`src/rtl/instr_prefetch_queue.sv`:
```
// Instruction prefetch queue: issues sequential fetches to instruction memory,
// buffers returned words with their addresses, and flushes on branch redirect.
module instr_prefetch_queue #(
    parameter int DEPTH = 4
) (
    input  logic        clk,
    input  logic        reset,
    output logic        mem_req,
    output logic [63:0] mem_addr,
    input  logic        mem_ack,
    input  logic [31:0] mem_rdata,
    input  logic        redirect,
    input  logic [63:0] redirect_pc,
    input  logic        stall,
    output logic        instr_valid,
    output logic [31:0] instr,
    output logic [63:0] instr_pc
);

    localparam int AW = $clog2(DEPTH);
    localparam logic [AW:0]   DEPTH_C = (AW + 1)'(DEPTH);
    localparam logic [AW:0]   CNT_ONE = (AW + 1)'(1);
    localparam logic [AW-1:0] PTR_ONE = AW'(1);

    logic [63:0] fetch_pc_q, fetch_pc_d;
    logic        mem_req_q,  mem_req_d;
    logic [63:0] mem_addr_q, mem_addr_d;
    logic        discard_q,  discard_d;
    logic [AW:0] count_q,    count_d;
    logic [AW-1:0] rd_ptr_q, rd_ptr_d;
    logic [AW-1:0] wr_ptr_q, wr_ptr_d;

    logic [31:0] store_instr_q [DEPTH];
    logic [63:0] store_pc_q    [DEPTH];

    logic ack_s;
    logic push_s;
    logic pop_s;
    logic issue_s;
    logic valid_s;

    assign valid_s = (count_q != {(AW + 1){1'b0}});

    // Next-state logic: redirect flush, request issue/retire, queue push/pop.
    always_comb begin
        fetch_pc_d = fetch_pc_q;
        mem_req_d  = mem_req_q;
        mem_addr_d = mem_addr_q;
        discard_d  = discard_q;
        count_d    = count_q;
        rd_ptr_d   = rd_ptr_q;
        wr_ptr_d   = wr_ptr_q;
        push_s     = 1'b0;
        pop_s      = 1'b0;
        issue_s    = 1'b0;
        ack_s      = mem_req_q & mem_ack;

        if (redirect) begin
            // Flush everything; an in-flight request keeps its bus handshake
            // but its data will be thrown away when it finally returns.
            count_d    = {(AW + 1){1'b0}};
            rd_ptr_d   = {AW{1'b0}};
            wr_ptr_d   = {AW{1'b0}};
            fetch_pc_d = redirect_pc;
            if (ack_s) begin
                mem_req_d = 1'b0;
                discard_d = 1'b0;
            end else begin
                discard_d = mem_req_q;
            end
        end else begin
            pop_s   = valid_s & ~stall;
            push_s  = ack_s & ~discard_q;
            // With no request pending, count alone must leave room.
            issue_s = ~mem_req_q & (count_q < DEPTH_C);

            if (ack_s) begin
                mem_req_d = 1'b0;
                discard_d = 1'b0;
            end else if (issue_s) begin
                mem_req_d  = 1'b1;
                mem_addr_d = fetch_pc_q;
                fetch_pc_d = fetch_pc_q + 64'd4;
            end else begin
                mem_req_d = mem_req_q;
            end

            if (push_s) begin
                wr_ptr_d = wr_ptr_q + PTR_ONE;
            end else begin
                wr_ptr_d = wr_ptr_q;
            end

            if (pop_s) begin
                rd_ptr_d = rd_ptr_q + PTR_ONE;
            end else begin
                rd_ptr_d = rd_ptr_q;
            end

            case ({push_s, pop_s})
                2'b10:   count_d = count_q + CNT_ONE;
                2'b01:   count_d = count_q - CNT_ONE;
                default: count_d = count_q;
            endcase
        end
    end

    // Control and pointer registers, cleared asynchronously by reset.
    always_ff @(posedge clk or posedge reset) begin
        if (reset) begin
            fetch_pc_q <= 64'd0;
            mem_req_q  <= 1'b0;
            mem_addr_q <= 64'd0;
            discard_q  <= 1'b0;
            count_q    <= {(AW + 1){1'b0}};
            rd_ptr_q   <= {AW{1'b0}};
            wr_ptr_q   <= {AW{1'b0}};
        end else begin
            fetch_pc_q <= fetch_pc_d;
            mem_req_q  <= mem_req_d;
            mem_addr_q <= mem_addr_d;
            discard_q  <= discard_d;
            count_q    <= count_d;
            rd_ptr_q   <= rd_ptr_d;
            wr_ptr_q   <= wr_ptr_d;
        end
    end

    // Queue storage; contents are don't-care whenever count is zero.
    always_ff @(posedge clk) begin
        if (push_s) begin
            store_instr_q[wr_ptr_q] <= mem_rdata;
            store_pc_q[wr_ptr_q]    <= mem_addr_q;
        end
    end

    assign mem_req     = mem_req_q;
    assign mem_addr    = mem_addr_q;
    assign instr_valid = valid_s;
    // Gate head data with valid so the outputs read zero during reset.
    assign instr       = valid_s ? store_instr_q[rd_ptr_q] : 32'd0;
    assign instr_pc    = valid_s ? store_pc_q[rd_ptr_q]    : 64'd0;

endmodule

```
`config.mk`:
```
export PLATFORM = asap7
export DESIGN_NAME = instr_prefetch_queue
export DESIGN_NICKNAME = d
export VERILOG_FILES = /design/src/rtl/instr_prefetch_queue.sv
export SDC_FILE = /design/constraint.sdc
export NUM_CORES = 1
export LEC_CHECK = 0
export BUFFER_PORTS_ARGS = -buffer_cell BUFx2_ASAP7_75t_R
export CAP_MARGIN = 20
export CORE_ASPECT_RATIO = 0.5
export CORE_MARGIN = 3
export CORE_UTILIZATION = 36
export CORNER = BC
export CTS_CLUSTER_DIAMETER = 8
export DETAILED_ROUTE_END_ITERATION = 12
export PLACE_DENSITY_LB_ADDON = 0.05
export SLEW_MARGIN = 10
export SYNTH_ARGS = -nofsm -noshare
export SYNTH_HDL_FRONTEND = slang
export SYNTH_SLANG_ARGS = --single-unit
```
`constraint.sdc`:
```
# times in ps, capacitances in fF
create_clock -name clk -period 295 [get_ports clk]
set_input_delay 14.75 -clock clk [delete_from_list [all_inputs] [get_ports clk]]
set_output_delay 14.75 -clock clk [all_outputs]
set_load 3 [all_outputs]
```
Yosys cells after proc, flatten, opt, wreduce, memory -nomap -nowiden
Memory sizes are Yosys's and may differ from the RTL's.
Cells that the tools add are included.
W data, S select, Z words.
- equality and inequality tests: 3
- $lt $le $gt $ge: 1
- mux-type cells: 20
- reductions and logical operators: 9
- bitwise logic cells: 9
- $add $sub $neg: 5
- operator list (operator ; count):
    $mux W64 ; 4
    $add A64 B3 Y64 const B ; 1
    $mux W32 ; 1
    $mux W1 ; 9
    $reduce_bool A3 Y1 ; 3
    $mux W2 ; 4
    $reduce_bool A2 Y1 ; 4
    $pmux W3 S2 ; 1
    $not A1 Y1 ; 5
    $add A2 B1 Y2 const B ; 2
    $and A1 B1 Y1 ; 4
    $add A3 B1 Y3 const B ; 1
    $lt A3 B3 Y1 const B ; 1
    $mux W3 ; 1
    $reduce_and A3 Y1 ; 1
    $sub A3 B1 Y3 const B ; 1
    $eq A2 B1 Y1 const B ; 1
    $eq A2 B2 Y1 const B ; 1
    $ne A2 B2 Y1 const B ; 1
    $reduce_and A2 Y1 ; 1
- memories: 2
- bits in registers: 137
- RAM bits: 384
- memories (name ; depth ; width ; rd ports ; clocked after Yosys merged registers in ; write ports ; RTL line ; text):
    store_pc_q ; 4 ; 64 ; 1 ; 0 ; 1 ; 34 ; logic [63:0] store_pc_q [DEPTH];
    store_instr_q ; 4 ; 32 ; 1 ; 0 ; 1 ; 33 ; logic [31:0] store_instr_q [DEPTH];

Depth between registers and ports, before layout
Gate-level depths: netlist of the first run.
- word-level depth: 5
- depth in mapped cells: 8
- mapped depth without buffers: 8

Worst setup path before layout of the first run
Ideal clock, no wire load.
- kind: register to register
- start point: register fetch_pc_q[3]
- end point: register fetch_pc_q[36]
- period minus slack after synthesis: 250.9 ps
- setup time: 14.7 ps
- cell stages (with the launch flop): 8
- required time: 280.3 ps
- path buffers: 2
- data arrival time: 236.2 ps
- setup slack: 44.1 ps
- path through: DFFASRHQNx1 OR5x1 BUFx3 OR3x1 BUFx2 OR4x1 XOR2x2 AO21x1
- cells in the longest elaborated chain, start to end: 4
- ends and longest elaborated chain (what ; RTL line ; text):
    start, declared ; 25 ; logic [63:0] fetch_pc_q, fetch_pc_d;
    start signal, assigned ; 119 ; fetch_pc_q <= fetch_pc_d;
    $add A64 B3 Y64 ; 83 ; fetch_pc_d = fetch_pc_q + 64'd4;
    $mux W64 ; 80 ; end else if (issue_s) begin
    $mux W64 ; 77 ; if (ack_s) begin
    $mux W64 ; 58 ; if (redirect) begin
No other way between the ends. The select of a mux whose other input is x is not followed.
A chain may end at the register's enable or synchronous reset.

Worst setup path in the final report of the first run
- start point: register rd_ptr_q[1]
- end point: output instr[5]
- cells in the longest elaborated chain, start to end: 2
- ends and longest elaborated chain (what ; RTL line ; text):
    start, declared ; 30 ; logic [AW-1:0] rd_ptr_q, rd_ptr_d;
    start signal, assigned ; 116 ; rd_ptr_q <= {AW{1'b0}};
    start signal, assigned ; 124 ; rd_ptr_q <= rd_ptr_d;
    $mem_v2 Z4 W32 ; n/a ;
    $mux W32 ; 141 ; assign instr = valid_s ? store_instr_q[rd_ptr_q] : 32'd0;
    end, declared ; 16 ; output logic [31:0] instr,
No other way between the ends.

==> impl.org, run 1 <==
** Timing
- Worst slew margin relative to its limit :: 26.7%
- Number of max-slew violations in the final report :: 0
- For the pin with the worst max-slew slack, the measured transition is 235 ps.
- Worst Clk Skew :: 7.36 ps
- Setup slack on the critical path of the routed design comes to 2.86 ps.
- For this run, the top clock speed supported by timing is 3420 MHz.
- Min cycle time layout :: 292 ps
- Setup Viol. Count Final :: 0
- Hold violation count in the final report :: 0
- Fin Hold WS :: 10.6 ps
- The worst path uses 99.0% of the clock period.

** Placement
- Summed over all nets, the half-perimeter wirelength after detailed placement is 6.53 mm.
- Number of placed instances, taps included :: 3,242
- Global placement routability congestion :: 0.550
- The count of buffers added on input and output ports is 262.
- Prior to clock tree synthesis, the placed netlist has a worst setup slack of 42.3 ps.

** Floorplanning
- Total Die Area :: 0.00146 mm²
- Std-Cell Rows :: 82
- Measured along the y axis, the die boundary spans 28.5 µm.
- Number of placed I/O pins :: 263
- Die width :: 51.1 µm
- Starting density of the core :: 36.7%
- The core region is 997 µm².

** Power
- Combinational cells account for 42.1% of the total power.
- Net switching fraction of the power :: 33.6%
- P_int :: 8.96 mW
- Lkg Pwr :: 283 nW
- Share of total power in the clock network :: 21.4%
- Reported net switching power :: 4.53 mW
- Sequential share of power :: 36.5%
- IR analysis of the VDD net gives a maximum drop of 0.0118 V.
- PwrDens :: 30,400 mW/mm²
- Power Total :: 13.5 mW

** Min path
- Hold crit path type :: input pin to register

** Drt
- Number of remaining DRC errors :: 0
- DRC marker count from the first detailed-route iteration :: 444
- Detailed Routing Iterations Pass 1 :: 4
- Detailed routing inserted a total of 26,800 vias.
- Using the TritonRoute via totals, the vias-per-cell ratio works out to 7.16.
- Final routed wirelength across all metal layers :: 9.71 mm
- Number of nets with antenna violations after routing :: 0
- Dividing the detail-routed wire length by the instance count gives 2.60 µm.

** Synthesis
- Mapped Area :: 366 µm²
- Counting flops and latches in the post-synthesis netlist gives 521.
- Sequential cell area fraction in the yosys report :: 44.8%
- Dividing the synthesized area by the synthesized cell count gives 0.132 µm².
- Dominant register cell in the synthesized netlist :: DFFHQNx1_ASAP7_75t_R
- Ranked by total cell area, the synthesized netlist is headed by DFFHQNx1_ASAP7_75t_R, DFFASRHQNx1_ASAP7_75t_R, NAND2x1_ASAP7_75t_R.
- Syn. warnings :: 1
- Largest area contributor in the synthesized netlist :: DFFHQNx1_ASAP7_75t_R
- NAND2x1_ASAP7_75t_R is the most common cell in the netlist.
- Synth top area share :: 30.6%
- Most numerous cell types in the synthesized netlist :: NAND2x1_ASAP7_75t_R, OA21x2_ASAP7_75t_R, DFFHQNx1_ASAP7_75t_R, INVx1_ASAP7_75t_R, BUFx2_ASAP7_75t_R
- After synthesis, the share of flip-flops with an asynchronous set or reset is 26.3%.
- Synthesis produced 2,767 cells.
- Cell variety after synth :: 35

** Clock network
- After clock tree synthesis, the clock-pin slew on the worst setup and hold paths is 14 ps.
- Clock latency on the worst-skew pair :: 68 ps
- The H-tree was split into 2 levels.
- For this design, the sink count on the clock tree is 521.
- TritonCTS created 34 clock buffers.
- The tree is rooted in a BUFx16f_ASAP7_75t_R.
- Longest Clk Path Bufs :: 3
- TritonCTS built the clock tree.

** Run
- Across the run, the number of max-cap violations was 0.

** Global routing
- Wire length of the first global-routing pass :: 14.4 mm
- Total routing usage reported by global routing :: 7.72%
- In the global route stage, M3 resource usage came out at 15.9%.
- Total global routing overflow :: 0
- Maximum number of pins on one net before global-route repair :: 101
- M2 is the most crowded layer.
- In the global route stage, M4 resource usage came out at 1.64%.
- Global-route track usage on M2 :: 17.8%
- The number of global-route vias before repair was 24,700.

** Worst setup path
- STA classifies the critical path startpoint as a register.
- CP Data Required Time :: 280 ps
- The critical path in this run is classified as register to output port.
- At the worst endpoint, the arrival time is 277 ps.
- Along the worst path, the maximum fanout reaches 82.
- Crit end category :: output port

** Status
- Result of the run :: completed

** Finish
- Of the cells placed in the final design, the portion with a size suffix greater than 1 is 47.0%.
- NumNets Final :: 3,611
- Area added between synthesis and finish :: 21.2%
- Number of standard cells in the layout, taps in and fillers out :: 3,740
- The number of antenna diodes in the final layout is 0.
## sequential cells by signal, indices dropped and copies added (netlist names)
signal and count:
store_pc_q 256, store_instr_q 128, fetch_pc_q 64, mem_addr 64
count_q 3, rd_ptr_q 2, wr_ptr_q 2, discard_q 1
mem_req 1
## critical path, cell delays in order (launching register included)
cell and delay (ps):
DFFASRHQNx1_ASAP7_75t_R 43, BUFx3_ASAP7_75t_R 27, BUFx12f_ASAP7_75t_R 24, NAND2x1_ASAP7_75t_R 25, OA211x2_ASAP7_75t_R 23, OA21x2_ASAP7_75t_R 16, BUFx2_ASAP7_75t_R 17
## cell usage in the layout (no fill, tap or decap), types with 3 or more instances in the layout
master                   count
AO21x1_ASAP7_75t_R         167
BUFx16f_ASAP7_75t_R          5
BUFx24_ASAP7_75t_R          35
OA211x2_ASAP7_75t_R        198
INVx3_ASAP7_75t_R            7
INVx1_ASAP7_75t_R          282
AO221x1_ASAP7_75t_R          5
XOR2x2_ASAP7_75t_R          22
AND2x2_ASAP7_75t_R         111
BUFx3_ASAP7_75t_R           47
OA31x2_ASAP7_75t_R           5
AO31x2_ASAP7_75t_R          14
AND3x1_ASAP7_75t_R          11
OR2x2_ASAP7_75t_R           21
OAI21x1_ASAP7_75t_R         18
DFFHQNx1_ASAP7_75t_R       384
DFFASRHQNx1_ASAP7_75t_R    137
XNOR2x2_ASAP7_75t_R         11
AO22x1_ASAP7_75t_R           5
TIEHIx1_ASAP7_75t_R        137
OR3x1_ASAP7_75t_R           45
BUFx6f_ASAP7_75t_R          25
OR4x1_ASAP7_75t_R           49
NAND2x1_ASAP7_75t_R        509
AOI21x1_ASAP7_75t_R          3
OA21x2_ASAP7_75t_R         420
BUFx12_ASAP7_75t_R           3
OR5x1_ASAP7_75t_R           25
AND2x4_ASAP7_75t_R           5
BUFx4f_ASAP7_75t_R           4
AND4x2_ASAP7_75t_R           4
BUFx2_ASAP7_75t_R          698
NOR3x1_ASAP7_75t_R           6
NOR2x1_ASAP7_75t_R          84
## area by class of cell
class	count	area, µm²
inverter	285	12.5
tap	206	6.01
multi-input combinational	1754	175
clock buffer	45	17.0
timing repair buffer	776	60.6
clock inverter	16	2.42
fill	5348	554
tie	137	5.99
sequential	521	164
## power by group through the flow
| stage | Combinational, mW | Clock [mW] | Sequential, mW |
|---|---|---|---|
| 3_5_place_dp | 5.54 | 0 | 5.01 |
| 3_3_place_gp | 5.53 | 0 | 5.01 |
| 5_1_grt | 6.01 | 3.00 | 4.98 |
| 2_1_floorplan | 4.28 | 0 | 4.94 |
| 4_1_cts | 5.77 | 2.92 | 4.93 |
| 6_report | 5.68 | 2.89 | 4.92 |
## cells by family after synthesis
group                    count (synthesis)  share of synthesized area, %
AND/OR/NAND/NOR                        879                          21.6
AO/OA/AOI/OAI                          841                          24.5
flip-flops                             521                          44.8
buffers and inverters                  491                          7.52
XOR/XNOR                                33                          1.45
adder cells (fa/ha/maj)                  1                        0.0558
other                                    1                        0.0120
## path summary, 6_finish.rpt
check / start / end / slack [ps] / cells after the start
min reg2reg: store_instr_q[3][31] / store_instr_q[3][31] / 45 / 2
min: redirect_pc[7] / fetch_pc_q[7] / 11 / 6
max: rd_ptr_q[1] / instr[5] / 3 / 6
max reg2reg: fetch_pc_q[19] / fetch_pc_q[53] / 18 / 7
max in group asynchronous: reset / mem_addr[22] / 212 / 7
min in group asynchronous: reset / mem_addr[36] / 18 / 7
## metal layers
metal | wire [µm] | up-vias
M7 | 0 | -
M6 | 0 | 0
M5 | 421 | 0
M4 | 491 | 278
M3 | 4670 | 898
M2 | 4130 | 15100
M1 | - | 10500
## what timing repair did
| action | CTS | global route |
|---|---|---|
| setup endpoints to repair | 41 | 77 |
| gates resized for setup | 6 | 14 |
| hold endpoints to repair | 238 | 0 |
| setup buffers | 0 | 2 |
| gates cloned | 0 | 2 |
| hold buffers | 433 | 0 |
| pin swaps | 5 | 7 |
## metrics by stage
step	setup TNS, ps	instance area [µm²]	util (%)
final	0	443	44.5
after global routing	-84.2	443	44.5
after CTS	-0.249	442	44.4
after detailed placement	0	391	39.2
after global placement	0	391	39.2
after floorplan	0	372	-
No activity file was read; power rests on OpenSTA's default activity.
==> run 2: changes to the inputs <==
--- a/config.mk
+++ b/config.mk
@@ -14,6 +14,7 @@
 export CTS_CLUSTER_DIAMETER = 8
 export DETAILED_ROUTE_END_ITERATION = 12
 export PLACE_DENSITY_LB_ADDON = 0.05
+export RECOVER_POWER = 50
 export SLEW_MARGIN = 10
 export SYNTH_ARGS = -nofsm -noshare
 export SYNTH_HDL_FRONTEND = slang
==> impl.org, run 2 (synthesized netlist as in run 1, its figures left out) <==
** Status
- Result of the run :: completed

** Finish
- Leaving out fill and tap cells, the most frequent cell in the layout is BUFx2_ASAP7_75t_R.
- Biggest regs :: store_pc_q (256), store_instr_q (128)
- store_pc_q holds more flip-flops than any other register.
- Final standard cell area without fillers :: 443 µm² (about the same)
- NumNets Final :: 3,611 (unchanged)
- The synthesis-to-finish area growth came to 21.1% (about the same).
- Number of standard cells in the layout, taps in and fillers out :: 3,740 (unchanged)
- The library cells used most frequently in the layout, excluding fill and tap cells, are BUFx2_ASAP7_75t_R, NAND2x1_ASAP7_75t_R, OA21x2_ASAP7_75t_R.
- Fraction of final layout cells with drive strength greater than 1 :: 46.9% (-0.057 points)
- Ant. Diodes :: 0 (unchanged)
- Max FFs per register :: 256 (unchanged)

** Worst setup path
- The peak fanout along the critical path was 48 (-41%).
- Data arrival at the endpoint of the critical path :: 278 ps (about the same)
- STA classifies the critical path endpoint as an output port.
- The worst setup path is of the register to output port kind.
- CP Data Required Time :: 280 ps (about the same)
- The worst register-to-register path ends at fetch_pc_q[58].
- The startpoint identified for the worst register-to-register timing path is fetch_pc_q[19].
- Reg2Reg Setup Slack :: 20 ps (about the same)
- The worst reg-to-reg path cell count is 7 (unchanged).
- End point of the critical path :: instr_pc[2]
- In this run the worst setup path begins at rd_ptr_q[0].
- Nature of the critical path startpoint :: register

** Floorplanning
- Std-Cell Rows :: 82 (unchanged)
- The die width came to 51.1 µm (unchanged).
- The number of I/O pins came to 263 (unchanged).
- Vertical die dimension :: 28.5 µm (unchanged)
- Total Die Area :: 0.00146 mm² (unchanged)
- Starting density of the core :: 36.7% (unchanged)
- The area of the core came to 997 µm² (unchanged).

** Clock network
- TritonCTS built the clock tree.
- The later-pin clock latency in the skew report is 68 ps (about the same).
- The deepest clock path buffer count came to 3 (unchanged).
- The clock-pin slew on the worst setup and hold paths came to 14 ps (about the same).
- The number of CTS-inserted buffers came to 34 (unchanged).
- The TritonCTS sink count is 521 (unchanged).
- The count of H-tree levels built during CTS was 2 (unchanged).
- Clock tree synthesis selected as its root buffer the cell BUFx16f_ASAP7_75t_R.

** Drt
- The routed wire length came to 9.71 mm (about the same).
- The DRC marker count from the first detailed-route iteration came to 440 (-0.90%).
- The average via count per standard cell was 7.18 (+0.18%).
- The number of design rule violations left after detail routing came to 0 (unchanged).
- Length of routed wiring on M2 :: 4.13 mm (-0.15%)
- Vias :: 26,800 (+0.18%)
- M4 wire length :: 490 µm (-0.20%)
- The count of antenna-violating nets left after detailed routing is 0 (unchanged).
- The M3 wire length was 4.67 mm (+0.13%).
- Wire per inst :: 2.60 µm (about the same)
- Detailed Routing Iterations Pass 1 :: 4 (unchanged)

** Placement
- The final RePlAce weighted congestion is 0.550 (unchanged).
- The post-placement cell area was 391 µm² (unchanged).
- IO Port Bufs :: 262 (unchanged)
- The detailed placement HPWL came to 6.53 mm (unchanged).
- The total instance count after detailed placement came to 3,242 (unchanged).

** Timing
- The setup violation total in the final timing report was 0 (unchanged).
- The final critical path time including I/O delays and setup was 293 ps (+0.918 ps).
- Worst Clk Skew :: 7.64 ps (+0.277 ps)
- Number of max-slew violations in the final report :: 0 (unchanged)
- Fmax :: 3410 MHz (-0.31%)
- Post-route clock period utilization :: 99.3% (+0.31 points)
- Worst slew margin relative to its limit :: 26.6% (-0.031 points)
- The final number of hold-violating endpoints came to 0 (unchanged).
- The slew at the pin closest to its max-slew limit came to 235 ps (+0.100 ps).
- Fin Hold WS :: 10.3 ps (-0.312 ps)

** Global routing
- The M2 track demand over resource is 17.8% (unchanged).
- Wire length of the first global-routing pass :: 14.4 mm (unchanged)
- The total routing resource utilization after global routing was 7.72% (unchanged).
- The largest net degree at the start of global routing came to 101 (unchanged).
- Fraction of M4 tracks used by global routing :: 1.64% (unchanged)
- The global routing stage identified its most utilized layer as M2.
- The fraction of M3 tracks used by global routing came to 15.9% (unchanged).
- Number of global-route vias before repair :: 24,700 (unchanged)
- The global-route congestion overflow total came to 0 (unchanged).

** Min path
- The hold path depth came to 6 (unchanged).
- The path class of the tightest hold or removal check is input pin to register.

** Power
- PwrDens :: 30,400 mW/mm² (about the same)
- Largest voltage drop on the vdd net :: 0.0118 V (about the same)
- The overall power after layout came to 13.5 mW (about the same).
- Lkg Pwr :: 283 nW (-0.18%)

** Run
- Max-cap viol count :: 0 (unchanged)
==> run 2: stage by stage <==
step           setup TNS (ps)  util (%)  setup WS (ps)
6_report                    0      44.4           1.94
3_5_place_dp                0      39.2           42.3
3_3_place_gp                0      39.2           43.1
2_1_floorplan               0         -           24.7
4_1_cts                -0.249      44.4         -0.249
5_1_grt                 -84.2      44.4          -10.4
==> run 2: cell type report <==
cell class	instances	area, µm²
Sequential cell	521	164
Tie cell	137	5.99
Clock inverter	16	2.42
Fill cell	5346	554
Timing Repair Buffer	776	60.3
Clock buffer	45	17.0
Multi-Input combinational cell	1754	175
Tap cell	206	6.01
Inverter	285	12.5
==> run 2: worst min path at each step <==
stage	start	endpoint	slack [ps]
4_1_cts	redirect_pc[24]	fetch_pc_q[24]	0.2
6_report	redirect_pc[57]	fetch_pc_q[57]	10
3_3_place_gp	redirect_pc[1]	fetch_pc_q[1]	29
5_1_grt	redirect_pc[57]	fetch_pc_q[57]	6
2_1_floorplan	redirect_pc[34]	fetch_pc_q[34]	14
3_5_place_dp	redirect_pc[1]	fetch_pc_q[1]	29
==> run 2: critical path: stages, from the launching register on <==
cell and delay [ps]:
DFFASRHQNx1_ASAP7_75t_R 55, BUFx3_ASAP7_75t_R 21, BUFx4f_ASAP7_75t_R 28, OA211x2_ASAP7_75t_R 50
OA21x2_ASAP7_75t_R 18, BUFx2_ASAP7_75t_R 17
==> run 2: metal layers <==
metal,vias up,share of wire (%)
M4,282,5.0
M7,-,0
M6,0,0
M2,15100,42
M1,10500,-
M5,0,4.3
M3,911,48
==> run 2: power by group <==
group          leakage, nW  switching [mW]  internal (mW)
clock network         18.9            1.13           1.77
registers             75.3           0.762           4.16
logic                  188            2.64           3.03
total                  283            4.53           8.96
==> run 2: what timing repair did <==
action	CTS	global route
pin swaps	5	7
endpoints found under the setup margin	41	77
endpoints found under the hold margin	238	0
gates resized for setup	6	14
hold buffers	433	0
setup buffers	0	2
gates cloned	0	2
==> run 3: changes to the inputs <==
--- a/config.mk
+++ b/config.mk
@@ -5,6 +5,7 @@
 export SDC_FILE = /design/constraint.sdc
 export NUM_CORES = 1
 export LEC_CHECK = 0
+export ABC_AREA = 1
 export BUFFER_PORTS_ARGS = -buffer_cell BUFx2_ASAP7_75t_R
 export CAP_MARGIN = 20
 export CORE_ASPECT_RATIO = 0.5
==> constraint.sdc (replaced) <==
# times in ps, capacitances in fF
create_clock -name clk -period 295 [get_ports clk]
set_input_delay 29.5 -clock clk [delete_from_list [all_inputs] [get_ports clk]]
set_output_delay 29.5 -clock clk [all_outputs]
set_load 3 [all_outputs]
==> impl.org, run 3 <==
** Global routing
- The number of global-route vias before repair was 24,600 (-0.19%).
- The total routing resource utilization after global routing was 8.16% (+0.44 points).
- Maximum number of pins on one net before global-route repair :: 98 (-3.0%)
- Wire length of the first global-routing pass :: 15.1 mm (+5.3%)
- The global-route congestion overflow total was 0 (unchanged).

** Timing
- Setup Viol. Count Final :: 0 (unchanged)
- Post-route clock period utilization :: 97.6% (-1.8 points)
- Setup repair after global routing missed its margin :: true
- The upper clock frequency limit came to 3470 MHz (+1.8%).
- The final number of hold-violating endpoints is 0 (unchanged).
- Aggregate negative setup slack :: 0 ps (unchanged)
- Fin Hold WS :: 11.0 ps (+0.788 ps)
- The final critical path time including I/O delays and setup was 288 ps (-5.20 ps).
- The slew at the pin closest to its max-slew limit was 280 ps (+45.3 ps).
- Number of max-slew violations in the final report :: 0 (unchanged)
- The worst slew margin relative to its limit came to 12.5% (-14 points).
- Worst Clk Skew :: 7.13 ps (-0.508 ps)

** Worst setup path
- The most numerous cell type found on the critical path is AO21x1_ASAP7_75t_R.
- Nature of the critical path startpoint :: register
- Kind of critical path :: register to output port
- Crit-path max cell delay :: 43 ps (-13 ps)
- The peak fanout along the critical path was 24 (-50%).
- STA classifies the critical path endpoint as an output port.
- Count of cell instances traversed by the critical path :: 8 (+3)
- Data arrival at the endpoint of the critical path :: 258 ps (-20 ps)
- CP Data Required Time :: 266 ps (-15 ps)
- The combined buffer and inverter count along the critical path came to 5 (+2).
- Depth of the worst register-to-register path :: 9 (+2)
- On the critical path, the stage with the largest delay is an instance of DFFASRHQNx1_ASAP7_75t_R.
- The cell family contributing the most delay on the critical path is buffers and inverters.
- Critical path, cell by cell :: BUFx6f, BUFx12f, BUFx4f, BUFx10, AO21x1, AO21x1, AOI21x1, BUFx3

** Power
- Lkg Pwr :: 272 nW (-3.6%)
- The maximum resistive drop on vdd came to 0.0121 V (+2.3%).
- PwrDens :: 29,800 mW/mm² (-2.2%)

** Clock network
- The later-pin clock latency in the skew report is 68 ps (about the same).
- Clock sink total :: 521 (unchanged)
- The number of CTS-inserted buffers is 35 (+2.9%).
- Clock input transition at the sequential cells of the worst setup and hold paths :: 15 ps (about the same)
- Clock tree from TritonCTS :: done
- Longest Clk Path Bufs :: 3 (unchanged)
- CTS Root Cell :: BUFx16f_ASAP7_75t_R
- The count of H-tree levels built during CTS is 2 (unchanged).

** Status
- Result of the run :: completed

** Placement
- Post-DP HPWL :: 7.15 mm (+9.6%)
- IO Port Bufs :: 262 (unchanged)
- Global placement routability congestion :: 0.561 (+2.1%)
- Number of placed instances, taps included :: 3,277 (+1.1%)

** Synthesis
- The fraction of post-synthesis cell area in the top cell type by area was 30.0% (-0.58 points).
- Largest area contributor in the synthesized netlist :: DFFHQNx1_ASAP7_75t_R
- Most numerous cell types in the synthesized netlist :: AO21x1_ASAP7_75t_R, DFFHQNx1_ASAP7_75t_R, NOR2x1_ASAP7_75t_R, NAND2x1_ASAP7_75t_R, OA21x2_ASAP7_75t_R
- In the post-synthesis netlist, the cell with the most instances is AO21x1_ASAP7_75t_R.
- Syn Area/Cell :: 0.134 µm² (+1.3%)
- Mapped Area :: 373 µm² (+1.9%)
- The post-synthesis cell type count was 41 (+17%).
- The total of warnings raised by yosys was 1 (unchanged).
- Syn Inst Count :: 2,785 (+0.65%)
- The async set or reset register ratio after synthesis came to 26.3% (unchanged).
- The flip-flop and latch count after synthesis is 521 (unchanged).
- The most used flip-flop cell after synthesis is DFFHQNx1_ASAP7_75t_R.
- Most area-consuming cells after synthesis :: DFFHQNx1_ASAP7_75t_R, DFFASRHQNx1_ASAP7_75t_R, AO21x1_ASAP7_75t_R
- Sequential cell area fraction in the yosys report :: 44.0% (-0.85 points)

** Drt
- The average via count per standard cell was 7.45 (+3.9%).
- DRC marker count from the first detailed-route iteration :: 447 (+1.6%)
- Vias :: 27,500 (+2.6%)
- Detailed Routing Iterations Pass 1 :: 4 (unchanged)
- Number of nets with antenna violations after routing :: 0 (unchanged)
- Final routed wirelength across all metal layers :: 10.7 mm (+11%)
- Number of remaining DRC errors :: 0 (unchanged)
- The average wire length per cell after detail routing came to 2.91 µm (+12%).

** Finish
- Biggest regs :: store_pc_q (256), store_instr_q (128)
- The number of nets in the finished design came to 3,565 (-1.3%).
- The sequential cell area came to 164 µm² (unchanged).
- The library cell used most frequently in the layout, excluding fill and tap cells, is AO21x1_ASAP7_75t_R.
- Fraction of final layout cells with drive strength greater than 1 :: 33.7% (-13 points)
- The area of combinational cells with multiple inputs came to 182 µm² (+4.0%).
- Max FFs per register :: 256 (unchanged)
- In the layout the commonest cells are AO21x1_ASAP7_75t_R, BUFx2_ASAP7_75t_R, DFFHQNx1_ASAP7_75t_R.
- Ant. Diodes :: 0 (unchanged)
- Number of filler cells placed in the layout :: 5,218 (-2.4%)
- More flip-flops sit in one register than any other, and that register is store_pc_q.
- The number of standard cells in the final layout excluding fillers is 3,696 (-1.2%).
- Area added between synthesis and finish :: 20.0%
- The share of the core filled with cells came to 43.9% (-0.49 points).

** Floorplanning
- CORE AREA :: 0.00102 mm² (+2.2%)
- The height of the die is 28.8 µm (+0.76%).
- Total Die Area :: 0.00148 mm² (+1.6%)
- Number of placed I/O pins :: 263 (unchanged)
- Starting density of the core :: 36.6% (-0.095 points)
- Die width :: 51.5 µm (+0.85%)
- The placement row count is 83 (+1.2%).

** Run
- Max-cap viol count :: 0 (unchanged)

** Min path
- The path class of the tightest hold or removal check is input pin to register.
- The hold path depth was 6 (unchanged).
==> run 3: cell count changes after synthesis, sizes merged, moves of 25 or more <==
cell,change
AOI21,+121
NOR2,+235
AND2,-44
OA211,-194
AO21,+500
OA21,-218
AOI22,+35
OR4,-28
INV,-103
OR3,-44
OR5,-25
NAND3,+28
NAND2,-204
==> run 3: final timing paths <==
| path | end | start | slack [ps] |
|---|---|---|---|
| setup / recovery | instr_pc[11] | rd_ptr_q[0] | 7 |
| hold / removal | fetch_pc_q[39] | redirect_pc[39] | 11 |
| setup reg to reg | store_instr_q[3][14] | mem_req | 31 |
| hold reg to reg | mem_addr[39] | mem_addr[39] | 41 |
| max in group asynchronous | mem_addr[63] | reset | 88 |
| min in group asynchronous | mem_addr[6] | reset | 61 |
==> run 3: per-layer routing <==
layer,track usage (%),up-vias,wire [µm]
M7,0,-,0
M6,0,0,0
M5,1.95,0,409
M4,1.93,293,651
M3,15.5,1164,4840
M2,20.3,15600,4840
M1,-,10500,-
==> run 3: logic make-up after synthesis <==
| logic type | synth area share, % |
|---|---|
| and+or+nand+nor | 19.9 |
| AOI/OAI and AO/OA | 28.4 |
| buffers and inverters | 7.29 |
| DFF | 44.0 |
| adders and majority gates | 0.0547 |
| xor gates and xnor gates | 0.391 |
| other | 0.0117 |
==> run 3: tightest hold or removal path: cells and delay by family <==
kind	cells	cell delay, ps
buf+inv	4	50
compound gates	1	7
simple gates	1	5
==> run 3: power by group <==
part	internal, mW	switching (mW)
sequential	3.97	0.630
combinational	2.73	3.00
clock	1.82	1.19
==> run 3: repair_timing <==
item | in CTS | in global routing
hold buffers | 325 | 0
setup buffers | 2 | 16
resized for setup | 40 | 62
pin swaps | 17 | 32
setup endpoints to repair | 89 | 72
gates cloned | 2 | 12
hold endpoints to repair | 239 | 0
==> run 3: cell type report <==
type	instances	share of cell area (%)
multi-input combinational	1884	40.6
tap	208	1.35
tie	137	1.34
timing repair inverter	1	0.0195
inverter	182	1.84
sequential	521	36.6
timing repair buffer	701	13.4
clock buffer	44	3.84
clock inverter	18	0.971
==> run 3: per-stage QoR <==
stage                     instance area, µm²  total power [mW]  setup WS, ps
after floorplan                          379              8.66          9.91
after global placement                   395              10.1          49.9
after detailed placement                 395              10.1          46.9
after CTS                                442              13.3         -4.33
after global routing                     448              13.8         -4.19
final                                    448              13.3          7.15
